`src/rtl/rd_buf_reader.sv`:
```
// Read requester for the arbitrated sample SRAM: one byte per rd_start, ACC_CYC+3 cycles uncontended, retried on write pre-emption.
// No backpressure on rd_valid; rd_start is ignored while busy. Define RD_BUF_READER_TIMEOUT_EN to add the grant timeout and rd_err.
module rd_buf_reader #(
  parameter int AW      = 17,
  parameter int DW      = 8,
  parameter int ACC_CYC = 2
) (
  input  logic          clk,
  input  logic          rst,
  input  logic          addr_load,
  input  logic [AW-1:0] addr_in,
  input  logic          rd_start,
  output logic          rd_busy,
  output logic [DW-1:0] rd_data,
  output logic          rd_valid,
  output logic          rd_req,
  input  logic          rd_sta,
  input  logic          wr_sta,
  output logic [AW-1:0] sram_addr,
  output logic          sram_oe_n,
  input  logic [DW-1:0] sram_din
`ifdef RD_BUF_READER_TIMEOUT_EN
  ,
  output logic          rd_err
`endif
);

  localparam int CW = (ACC_CYC > 1) ? $clog2(ACC_CYC) : 1;
  localparam logic [CW-1:0] CNT_LAST = CW'(ACC_CYC - 1);

  typedef enum logic [2:0] {
    IDLE,
    REQ,
    WAIT_GNT,
    ACCESS,
    DONE
  } state_t;

  state_t        state;
  logic [AW-1:0] rd_ptr;
  logic [CW-1:0] acc_cnt;
  logic          start_pend;
`ifdef RD_BUF_READER_TIMEOUT_EN
  logic [7:0]    gnt_tmr;
`endif

  always_ff @(posedge clk or posedge rst) begin
    if (rst) begin
      state      <= IDLE;
      rd_ptr     <= '0;
      acc_cnt    <= '0;
      start_pend <= 1'b0;
      rd_busy    <= 1'b0;
      rd_data    <= '0;
      rd_valid   <= 1'b0;
      rd_req     <= 1'b0;
      sram_addr  <= '0;
      sram_oe_n  <= 1'b1;
`ifdef RD_BUF_READER_TIMEOUT_EN
      gnt_tmr    <= '0;
      rd_err     <= 1'b0;
`endif
    end else begin
      rd_valid <= 1'b0;
      rd_req   <= 1'b0;
`ifdef RD_BUF_READER_TIMEOUT_EN
      rd_err   <= 1'b0;
`endif
      case (state)
        IDLE: begin
          start_pend <= 1'b0;
          // A pointer load takes precedence and swallows any start in the same cycle
          if (addr_load) begin
            rd_ptr <= addr_in;
          end else if (rd_start || start_pend) begin
            state   <= REQ;
            rd_busy <= 1'b1;
            rd_req  <= 1'b1;
          end
        end
        REQ: begin
          state <= WAIT_GNT;
`ifdef RD_BUF_READER_TIMEOUT_EN
          gnt_tmr <= '0;
`endif
        end
        WAIT_GNT: begin
          if (rd_sta) begin
            state     <= ACCESS;
            acc_cnt   <= '0;
            sram_oe_n <= 1'b0;
            sram_addr <= rd_ptr;
`ifdef RD_BUF_READER_TIMEOUT_EN
          end else if (gnt_tmr == 8'd254) begin
            // 255th ungranted cycle: complete with a zero byte and flag the error
            state    <= DONE;
            rd_data  <= '0;
            rd_valid <= 1'b1;
            rd_err   <= 1'b1;
            rd_busy  <= 1'b0;
          end else begin
            gnt_tmr <= gnt_tmr + 8'd1;
`endif
          end
        end
        ACCESS: begin
          // A write owning the bus beats even the sampling edge; the byte is re-read
          if (wr_sta) begin
            state     <= REQ;
            rd_req    <= 1'b1;
            sram_oe_n <= 1'b1;
            acc_cnt   <= '0;
          end else if (acc_cnt == CNT_LAST) begin
            state     <= DONE;
            rd_data   <= sram_din;
            rd_valid  <= 1'b1;
            sram_oe_n <= 1'b1;
            rd_busy   <= 1'b0;
            rd_ptr    <= rd_ptr + 1'b1;
          end else begin
            acc_cnt <= acc_cnt + 1'b1;
          end
        end
        DONE: begin
          // A start arriving alongside rd_valid is carried into IDLE
          state      <= IDLE;
          start_pend <= rd_start;
        end
        default: state <= IDLE;
      endcase
    end
  end

endmodule

```
`config.mk`:
```
export PLATFORM = asap7
export DESIGN_NAME = rd_buf_reader
export DESIGN_NICKNAME = d
export VERILOG_FILES = /design/src/rtl/rd_buf_reader.sv
export SDC_FILE = /design/constraint.sdc
export NUM_CORES = 1
export LEC_CHECK = 0
export ABC_CLOCK_PERIOD_IN_PS = 280
export BUFFER_PORTS_ARGS = -buffer_cell BUFx2_ASAP7_75t_R
export CORE_UTILIZATION = 40
export CORNER = TC
export DETAILED_ROUTE_END_ITERATION = 8
export GPL_ROUTABILITY_DRIVEN = 1
export GPL_TIMING_DRIVEN = 0
export PLACE_DENSITY = 0.6
export SKIP_LAST_GASP = 1
export SLEW_MARGIN = 5
export SYNTH_ARGS = -nofsm -noshare
export SYNTH_HDL_FRONTEND = slang
export SYNTH_SLANG_ARGS = --single-unit
```
`constraint.sdc`:
```
# times in ps, capacitances in fF
create_clock -name clk -period 280 [get_ports clk]
set_input_delay 42 -clock clk [delete_from_list [all_inputs] [get_ports clk]]
set_output_delay 42 -clock clk [all_outputs]
set_load 2 [all_outputs]
```
==> Flow_metrics.wiki, run 1 <==
{| class="wikitable"
! Metric !! Value
|-
| Outcome || finished, violations left
|-
| Violated checks || negative setup slack
|-
| Cells after synthesis || 290
|-
| Simple-gate area share of the yosys netlist || 19.8%
|-
| Most used cells in the layout excluding fill and tap cells || BUFx2_ASAP7_75t_R, DFFASRHQNx1_ASAP7_75t_R, TIEHIx1_ASAP7_75t_R
|-
| Power per cell area || 23600 mW/mm^2
|-
| Sequential element share of the synthesized area || 46.4%
|-
| Total Die Area || 149 sq um
|-
| IR drop worst, VDD || 6120 uV
|-
| Max-cap violations || 0
|-
| Insertion delay to the later sink of the worst-skew pair || 59 ps
|-
| Area added between synthesis and finish || 30.4%
|-
| Worst-path clk slew || 45 ps
|-
| RSZ-0062 raised after global routing || yes
|-
| Category of the worst setup path launch point || flip-flop
|-
| Flip-flop and latch area || 19.3 sq um
|-
| CP max stage cell || DFFASRHQNx1_ASAP7_75t_R
|-
| Vert. Die Dim || 12.2 microns
|-
| Starting Density || 41.0%
|-
| Post-route cell area || 54.3 sq um
|-
| Clock Tree Buf Depth || 2
|-
| Area share of xor/xnor cells in the synthesized design || 0%
|-
| Max-slew violation total from the final report || 0
|-
| CP max stage delay || 81 ps
|-
| Area taken by multi-input logic gates || 18.7 sq um
|-
| Total cell area at the placement stage || 50.6 sq um
|-
| Antenna Diode Count || 0
|-
| Netlist cell types || 33
|-
| GP Congestion || 0.571
|-
| Final number of hold-violating endpoints || 0
|-
| Vias after detailed routing || 3353
|-
| Post-detailed-route wirelength per cell || 1.82 microns
|-
| Arrival time of the worst setup path || 335 ps
|-
| Standby leakage power || 38.8 nW
|-
| Core Util, Final || 53.5%
|-
| Most area-hungry cell type in the Yosys netlist || DFFASRHQNx1_ASAP7_75t_R
|-
| Number of register bits inferred by synthesis || 51
|-
| Most frequent standard cell in the layout excluding fill and tap cells || BUFx2_ASAP7_75t_R
|-
| CTS Buf Count || 5
|-
| Maximum number of pins on one net before global-route repair || 28
|-
| Total wire length after detailed routing || 932 microns
|-
| Fraction of final layout cells with drive strength greater than 1 || 40.4%
|-
| Crit path time final || 282 ps
|-
| Synth Warn # || 1
|-
| Cell repeated most along the worst path || OR5x1_ASAP7_75t_R
|-
| Core footprint || 101 sq um
|-
| Wire length of the first global-routing pass || 1.46 mm
|-
| Part of the cycle the worst path needs || 101%
|-
| Root Buffer || BUFx2_ASAP7_75t_R
|-
| First-pass iteration count of the detailed router || 2
|-
| Worst-case clock skew || 7.28 ps
|-
| CTS tree || done
|-
| Maximum achievable frequency || 3550 MHz
|-
| Compound-Gate Fraction of Synth Area || 24.6%
|-
| Die X || 12.2 microns
|-
| Slew HR || 60.6%
|-
| Top cell type's share of synthesized area || 46.4%
|-
| Number of nets with antenna violations after routing || 0
|-
| Slew at the pin with the worst max-slew slack || 126 ps
|-
| Endpoint kind of the worst setup timing path || flip-flop
|-
| Cell breakdown of the critical path || OR5x1, BUFx6f, OR3x2, OR5x1, OA211x2
|-
| Worst-path fanout max || 4
|-
| Synth Area per Inst || 0.144 sq um
|-
| Synth area leaders || DFFASRHQNx1_ASAP7_75t_R, OA21x2_ASAP7_75t_R, NAND2x1_ASAP7_75t_R
|-
| Worst min-delay path category || in -> async
|-
| Sinks on the clock net || 51
|-
| Adder and majority gate portion of the synthesized area || 0%
|-
| Avg Vias per Cell || 6.55
|-
| Row cnt || 37
|-
| Grt total ovfl || 0
|-
| GRT Total Usage || 7.60%
|-
| Main combinational cell family by area after synthesis || compound AO/OA/AOI/OAI gates
|-
| Via count of the first global-routing pass || 3016
|-
| Worst path required time || 334 ps
|-
| Min setup slack post-route || -1.65 ps
|-
| # DRC || 0
|-
| Final setup violation count || 1
|-
| Number of I/O pins || 60
|-
| Cell area after technology mapping || 41.6 sq um
|-
| H-Tree Level Count || 2
|-
| Quantity of I/O buffers inserted on ports || 59
|-
| Estimated wirelength of the detail-placed design || 653 microns
|-
| Number of nets in the layout || 468
|-
| Initial detailed-routing violation count || 61
|-
| Fill count || 587
|-
| Worst setup path class || reg -> reg
|}
-- logic make-up after synthesis --
logic type,count (synthesis)
compound gates,89
flops,51
buf+inv,63
simple gates,86
other cells,1
-- worst paths after layout --
path,start,end,slack (ps),cells after the start
worst max-delay path,rd_ptr[3]$_DFFE_PP0P_,rd_ptr[16]$_DFFE_PP0P_,-2,5
worst min-delay path,rst,rd_valid$_DFF_PP0_,4,2
worst max register to register,rd_ptr[3]$_DFFE_PP0P_,rd_ptr[16]$_DFFE_PP0P_,-2,5
worst min register to register,sram_oe_n$_DFFE_PP1P_,sram_oe_n$_DFFE_PP1P_,55,1
max in group asynchronous,rst,sram_oe_n$_DFFE_PP1P_,177,3
min in group clk,wr_sta,acc_cnt$_DFFE_PP0P_,9,3
-- Yosys cell counts --
library cell             number
AND2x2_ASAP7_75t_R            1
OR5x2_ASAP7_75t_R             1
NOR3x1_ASAP7_75t_R            1
INVx1_ASAP7_75t_R            40
AO21x1_ASAP7_75t_R           16
OR3x2_ASAP7_75t_R             1
BUFx6f_ASAP7_75t_R            4
NOR2x1_ASAP7_75t_R            3
BUFx4f_ASAP7_75t_R            1
TIEHIx1_ASAP7_75t_R           1
OR3x1_ASAP7_75t_R            23
OR2x2_ASAP7_75t_R             5
OA221x2_ASAP7_75t_R           2
AOI22x1_ASAP7_75t_R           8
OA22x2_ASAP7_75t_R            1
NAND3x1_ASAP7_75t_R           3
OR4x1_ASAP7_75t_R             8
OR5x1_ASAP7_75t_R             5
AND4x1_ASAP7_75t_R            5
OAI22x1_ASAP7_75t_R           1
AO22x1_ASAP7_75t_R            1
OAI21x1_ASAP7_75t_R          12
AO21x2_ASAP7_75t_R            1
AND4x2_ASAP7_75t_R            1
BUFx2_ASAP7_75t_R            16
AND3x1_ASAP7_75t_R            6
OA21x2_ASAP7_75t_R           31
NAND2x1_ASAP7_75t_R          23
DFFASRHQNx1_ASAP7_75t_R      51
OA211x2_ASAP7_75t_R           8
AOI21x1_ASAP7_75t_R           6
AO31x2_ASAP7_75t_R            2
BUFx3_ASAP7_75t_R             2
-- flip-flops by register name, summed over array words and instances (netlist names), 3 cells and up --
name	cells
rd_data	8
rd_ptr	17
sram_addr	17
state	3
-- area by class of cell --
cell class	count	area share, %
Sequential cell	51	35.6
Multi-Input combinational cell	176	34.5
Timing Repair Buffer	90	13.3
Tie cell	51	4.11
Tap cell	74	3.97
Buffer	22	3.95
Inverter	40	3.25
Clock buffer	8	1.32
-- timing repair --
action                     4_1_cts  5_1_grt
cloned                           3        0
pin swaps                        3       10
setup endpoints to repair       16       33
setup buffers                    8       15
hold buffers                     5        0
gates resized for setup          5        9
hold endpoints to repair         5        0
-- metrics by stage --
stage / TNS [ps] / total power, mW / setup WS (ps) / hold WS, ps / cells
after floorplan: 0 / 0.966 / 2.12 / 37.1 / 340
final: -1.65 / 1.28 / -1.65 / 4.45 / 512
after global placement: -101 / 1.10 / -33.3 / 56.0 / 473
after CTS: -18.3 / 1.24 / -7.63 / 4.41 / 498
after global routing: -23.4 / 1.33 / -3.84 / 3.08 / 512
after detailed placement: -79.8 / 1.10 / -14.0 / 57.7 / 474
-- worst max-delay path: cells and delay by family, from the launching register on --
| kind | cells | cell delay, ps |
|---|---|---|
| buffers and inverters | 1 | 22 |
| flip-flops | 1 | 81 |
| AND/OR/NAND/NOR | 3 | 137 |
| AO/OA/AOI/OAI | 1 | 36 |
-- where the power goes --
| group | leakage [nW] | switching [mW] | internal (mW) | total (mW) |
|---|---|---|---|---|
| sequential | 9.30 | 0.0663 | 0.364 | 0.431 |
| clock | 0.784 | 0.0663 | 0.0401 | 0.106 |
| combinational | 28.7 | 0.373 | 0.368 | 0.742 |
| total | 38.8 | 0.506 | 0.773 | 1.28 |
-- routing by layer --
layer	wire (microns)	global-route usage, %	vias up
M2	381	18.2	1868
M5	57	3.26	0
M7	0	0	-
M1	-	-	1243
M3	417	14.0	192
M6	0	0	0
M4	76	2.17	50
(Power assumes the default switching activity.)
==> inputs of run 2 (changes only) <==
Settings changed: CTS_CLUSTER_DIAMETER set to 30, TNS_END_PERCENT set to 1.
==> run 2 against run 1 <==
  * Highest routed layer unchanged
  * Largest power group unchanged
  * Via count down 2.0%
  * The flow still finishes with violations (negative setup slack)
  * Register-to-register slack worse by 7 ps
  * Setup slack worse by 7.5 ps
  * Critical path type unchanged
  * Non-clock buffer count down 5
  * Cell area down 1.5%
  * Sequential share of layout area up 0.53 points
  * Global-route usage down 0.12 points
==> Flow_metrics.wiki, run 2 (same netlist as run 1, synthesis figures left out) <==
{| class="wikitable"
! Metric !! Value
|-
| Standby leakage power || 37.7 nW
|-
| Area added between synthesis and finish || 28.5%
|-
| Fraction of final layout cells with drive strength greater than 1 || 39.4%
|-
| Vert. Die Dim || 12.2 microns
|-
| Avg Vias per Cell || 6.50
|-
| Core footprint || 101 sq um
|-
| Starting Density || 41.0%
|-
| Worst setup path class || reg -> reg
|-
| Max-cap violations || 0
|-
| H-Tree Level Count || 2
|-
| Total length of routed M4 wires || 63 microns
|-
| Worst-case clock skew || 6.68 ps
|-
| Category of the worst setup path launch point || flip-flop
|-
| Most frequent standard cell in the layout excluding fill and tap cells || BUFx2_ASAP7_75t_R
|-
| FF-to-FF path depth || 5
|-
| Worst path required time || 334 ps
|-
| Setup TNS || -27.1 ps
|-
| Power per cell area || 23400 mW/mm^2
|-
| Total cell area at the placement stage || 50.6 sq um
|-
| GP Congestion || 0.571
|-
| Number of I/O pins || 60
|-
| Slack of the worst reg-to-reg path || -9 ps
|-
| Via count of the first global-routing pass || 2988
|-
| Vias after detailed routing || 3287
|-
| Final setup violation count || 10
|-
| Clock Tree Buf Depth || 2
|-
| Grt total ovfl || 0
|-
| Insertion delay to the later sink of the worst-skew pair || 58 ps
|-
| CTS Buf Count || 5
|-
| Estimated wirelength of the detail-placed design || 653 microns
|-
| Fill count || 590
|-
| Worst-path clk slew || 45 ps
|-
| Post-detailed-route wirelength per cell || 1.82 microns
|-
| Part of the cycle the worst path needs || 103%
|-
| M3 routed WL || 424 microns
|-
| Largest registers || rd_ptr: 17 flops, sram_addr: 17 flops, rd_data: 8 flops
|-
| Core Util, Final || 52.7%
|-
| CTS tree || done
|-
| Total Die Area || 149 sq um
|-
| Root Buffer || BUFx2_ASAP7_75t_R
|-
| Most used cells in the layout excluding fill and tap cells || BUFx2_ASAP7_75t_R, DFFASRHQNx1_ASAP7_75t_R, TIEHIx1_ASAP7_75t_R
|-
| Setup slack after placement || -14.0 ps
|-
| Final number of hold-violating endpoints || 0
|-
| Maximum achievable frequency || 3460 MHz
|-
| Cell count after placement || 474
|-
| Sinks on the clock net || 51
|-
| Antenna Diode Count || 0
|-
| Post-route cell area || 53.5 sq um
|-
| Wire length of the first global-routing pass || 1.44 mm
|-
| Maximum number of pins on one net before global-route repair || 28
|-
| Number of nets in the layout || 462
|-
| Row cnt || 37
|-
| Die X || 12.2 microns
|-
| Slew HR || 60.4%
|-
| Endpoint kind of the worst setup timing path || flip-flop
|-
| WL M2 || 382 microns
|-
| # DRC || 0
|-
| Filler-free cell count of the finished design || 506
|-
| Launching point of the worst reg2reg path || rd_ptr[2]$_DFFE_PP0P_
|-
| Number of nets with antenna violations after routing || 0
|-
| Crit path time final || 289 ps
|-
| Initial detailed-routing violation count || 80
|-
| Flip-flop and latch area || 19.3 sq um
|-
| Total power after layout || 1.25 mW
|-
| R2r endpoint || rd_ptr[16]$_DFFE_PP0P_
|-
| Worst min-delay path category || in -> async
|-
| Max-slew violation total from the final report || 0
|-
| Area taken by multi-input logic gates || 18.5 sq um
|-
| Worst hold slack across all endpoints || 4.38 ps
|-
| Min setup slack post-route || -9.13 ps
|-
| Outcome || finished, violations left
|-
| RSZ-0062 raised after global routing || yes
|-
| Quantity of I/O buffers inserted on ports || 59
|-
| Slew at the pin with the worst max-slew slack || 127 ps
|-
| GRT Total Usage || 7.48%
|-
| Violated checks || negative setup slack
|-
| First-pass iteration count of the detailed router || 2
|-
| Total wire length after detailed routing || 922 microns
|-
| Arrival time of the worst setup path || 343 ps
|-
| Worst-path fanout max || 5
|-
| IR drop worst, VDD || 5930 uV
|}
run 2: cell type report:
cell class	count	area share, %
sequential	51	36.1
timing repair buffer	85	12.8
buffer	22	3.76
clock buffer	8	1.34
inverter	40	3.30
tie	51	4.17
tap	74	4.03
multi-input combinational	175	34.5
run 2: routing by layer:
layer	GRT usage [%]	vias to the layer above	share of wire (%)
M7	0	-	0
M6	0	0	0
M5	3.04	0	5.6
M4	2.06	48	6.8
M3	13.9	174	46
M2	17.9	1835	41
M1	-	1230	-
run 2: report_power, final:
| group | total [mW] | internal, mW | switching [mW] |
|---|---|---|---|
| logic | 0.714 | 0.351 | 0.364 |
| registers | 0.433 | 0.364 | 0.0683 |
| clock network | 0.106 | 0.0401 | 0.0655 |
| total | 1.25 | 0.755 | 0.497 |
run 2: critical path, stage by stage (launching register included):
cell and delay (ps):
DFFASRHQNx1_ASAP7_75t_R 86, OR5x1_ASAP7_75t_R 51, BUFx6f_ASAP7_75t_R 23, OR3x2_ASAP7_75t_R 41, OR5x1_ASAP7_75t_R 45, OA211x2_ASAP7_75t_R 38
run 2: worst max path at each step:
stage	start	endpoint	slack, ps	depth (start not counted)
3_5_place_dp	state[1]$_DFFE_PP0P_	rd_ptr[10]$_DFFE_PP0P_	-14	7
2_1_floorplan	state[1]$_DFFE_PP0P_	rd_ptr[10]$_DFFE_PP0P_	2	7
3_3_place_gp	rst	sram_oe_n$_DFFE_PP1P_	-33	2
5_1_grt	acc_cnt$_DFFE_PP0P_	rd_ptr[0]$_DFFE_PP0P_	-9	7
6_report	rd_ptr[2]$_DFFE_PP0P_	rd_ptr[16]$_DFFE_PP0P_	-9	5
4_1_cts	rd_ptr[0]$_DFFE_PP0P_	rd_ptr[16]$_DFFE_PP0P_	-8	6
run 2: timing repair:
action / in CTS / in global routing
endpoints found under the setup margin: 16 / 33
hold buffers: 5 / 0
cloned: 0 / 2
hold endpoints to repair: 5 / 0
pin swaps: 3 / 3
resized for setup: 2 / 5
setup buffers: 7 / 11
==> inputs of run 3 (changes only) <==
Settings changed: CORE_UTILIZATION 40 to 45, PLACE_DENSITY 0.6 to 0.67.
==> run 3 against run 2 <==
  * The run still ends with negative setup slack unresolved
  * Power decreased by 1.3%
  * Sequential share of layout area increased by 0.27 points
  * Register-to-register slack improved by 2 ps
  * Count of clock-buffer cells in the layout decreased by 2
  * Fmax increased by 0.59%
  * Setup slack improved by 1.7 ps
  * Utilization increased by 6.0 points
  * Sequential cell count unchanged
  * Global-route usage increased by 0.60 points
  * Cell area decreased by 0.74%
  * Critical endpoint unchanged
  * Largest power group unchanged
==> Flow_metrics.wiki, run 3 (same netlist as run 1, synthesis figures left out) <==
{| class="wikitable"
! Metric !! Value
|-
| Total wire length after detailed routing || 897 microns
|-
| Max-slew violation total from the final report || 0
|-
| Antenna Diode Count || 0
|-
| RSZ-0062 raised after global routing || yes
|-
| Sinks on the clock net || 51
|-
| Standby leakage power || 37.2 nW
|-
| Total length of routed M4 wires || 81 microns
|-
| Die X || 11.6 microns
|-
| Crit path time final || 287 ps
|-
| Row cnt || 35
|-
| Worst path required time || 334 ps
|-
| GRT Total Usage || 8.08%
|-
| Root Buffer || BUFx2_ASAP7_75t_R
|-
| Initial detailed-routing violation count || 94
|-
| Number of nets with antenna violations after routing || 0
|-
| Vias after detailed routing || 3304
|-
| Highest metal layer used by the detailed router || M5
|-
| WL M2 || 350 microns
|-
| Worst-case clock skew || 5.53 ps
|-
| Most frequent standard cell in the layout excluding fill and tap cells || BUFx2_ASAP7_75t_R
|-
| Violated checks || negative setup slack
|-
| Insertion delay to the later sink of the worst-skew pair || 57 ps
|-
| Outcome || finished, violations left
|-
| Max-cap violations || 0
|-
| Min setup slack post-route || -7.44 ps
|-
| Total cell area at the placement stage || 50.5 sq um
|-
| Total power after layout || 1.24 mW
|-
| Estimated wirelength of the detail-placed design || 636 microns
|-
| GP Congestion || 0.567
|-
| Via count of the first global-routing pass || 3044
|-
| Slew HR || 61.1%
|-
| H-Tree Level Count || 2
|-
| Final setup violation count || 5
|-
| Clock Tree Buf Depth || 2
|-
| Area added between synthesis and finish || 27.6%
|-
| Worst min-delay path category || in -> async
|-
| Avg Vias per Cell || 6.61
|-
| Fraction of final layout cells with drive strength greater than 1 || 39.1%
|-
| Post-detailed-route wirelength per cell || 1.79 microns
|-
| Post-route cell area || 53.1 sq um
|-
| Number of I/O pins || 60
|-
| Endpoint kind of the worst setup timing path || flip-flop
|-
| IR drop worst, VDD || 5770 uV
|-
| Final number of hold-violating endpoints || 0
|-
| Quantity of I/O buffers inserted on ports || 59
|-
| Maximum achievable frequency || 3480 MHz
|-
| Wire length of the first global-routing pass || 1.42 mm
|-
| Grt total ovfl || 0
|-
| CTS tree || done
|-
| Largest registers || rd_ptr: 17 flops, sram_addr: 17 flops, rd_data: 8 flops
|-
| Part of the cycle the worst path needs || 103%
|-
| Total Die Area || 135 sq um
|-
| Worst-path fanout max || 8
|-
| Arrival time of the worst setup path || 342 ps
|-
| M3 routed WL || 416 microns
|-
| Maximum number of pins on one net before global-route repair || 28
|-
| CTS Buf Count || 5
|-
| # DRC || 0
|-
| Setup TNS || -15.4 ps
|-
| Slew at the pin with the worst max-slew slack || 124 ps
|-
| Vert. Die Dim || 11.6 microns
|-
| Number of nets in the layout || 461
|-
| Most used cells in the layout excluding fill and tap cells || BUFx2_ASAP7_75t_R, DFFASRHQNx1_ASAP7_75t_R, TIEHIx1_ASAP7_75t_R
|-
| Starting Density || 46.1%
|-
| Core footprint || 90.3 sq um
|-
| Worst-path clk slew || 44 ps
|-
| Category of the worst setup path launch point || flip-flop
|-
| Worst setup path class || reg -> reg
|-
| Core Util, Final || 58.8%
|-
| Power per cell area || 23300 mW/mm^2
|-
| First-pass iteration count of the detailed router || 4
|}
-- run 3: cell count changes in the layout (fill, tap and decap cells not counted), sizes merged --
cell,delta
BUF,-3
INV,+1
-- run 3: cell type report --
class | count | area, sq um
tie | 51 | 2.23
buffer | 23 | 2.14
tap | 70 | 2.04
inverter | 40 | 1.76
clock inverter | 1 | 0.0729
clock buffer | 6 | 0.437
timing repair buffer | 83 | 6.62
fill | 540 | 37.2
multi-input combinational | 175 | 18.5
sequential | 51 | 19.3
-- run 3: final timing paths --
check	cells past startpoint	startpoint	to	slack, ps
setup reg to reg	6	rd_ptr[0]$_DFFE_PP0P_	rd_ptr[16]$_DFFE_PP0P_	-7
setup / recovery	6	rd_ptr[0]$_DFFE_PP0P_	rd_ptr[16]$_DFFE_PP0P_	-7
hold / removal	2	rst	rd_data[6]$_DFFE_PP0P_	3
max in group asynchronous	3	rst	sram_addr[5]$_DFFE_PP0P_	195
hold reg to reg	1	sram_oe_n$_DFFE_PP1P_	sram_oe_n$_DFFE_PP1P_	55
min in group clk	3	wr_sta	acc_cnt$_DFFE_PP0P_	12
-- run 3: timing repair --
action | in CTS | in global routing
setup buffers | 10 | 6
endpoints found under the setup margin | 16 | 33
cloned | 1 | 1
pin swaps | 1 | 3
endpoints found under the hold margin | 5 | 0
resized for setup | 2 | 5
hold buffers | 5 | 0
-- run 3: worst max-delay path, cell delays in order, from the launching register on --
cell and delay [ps]:
DFFASRHQNx1_ASAP7_75t_R 68, BUFx6f_ASAP7_75t_R 22, OR5x1_ASAP7_75t_R 41, BUFx6f_ASAP7_75t_R 24, OR3x2_ASAP7_75t_R 43, OR5x1_ASAP7_75t_R 45
OA211x2_ASAP7_75t_R 38
-- run 3: where the power goes --
group	total [mW]	switching (mW)	internal, mW
logic	0.722	0.370	0.352
clock network	0.0883	0.0649	0.0234
registers	0.426	0.0614	0.364
-- run 3: per-stage QoR --
step	worst slack, ps	instances	hold slack, ps
floorplan	2.12	340	37.1
global placement	-30.8	469	56.2
detailed placement	-14.4	470	57.3
CTS	-3.91	493	2.91
global route	-9.28	500	2.41
finish	-7.44	500	2.51
-- run 3: per-layer routing --
metal / track usage [%] / vias to the layer above
M7: 0 / -
M6: 0 / 0
M5: 2.88 / 0
M4: 2.16 / 48
M3: 15.6 / 216
M2: 19.2 / 1813
M1: - / 1227
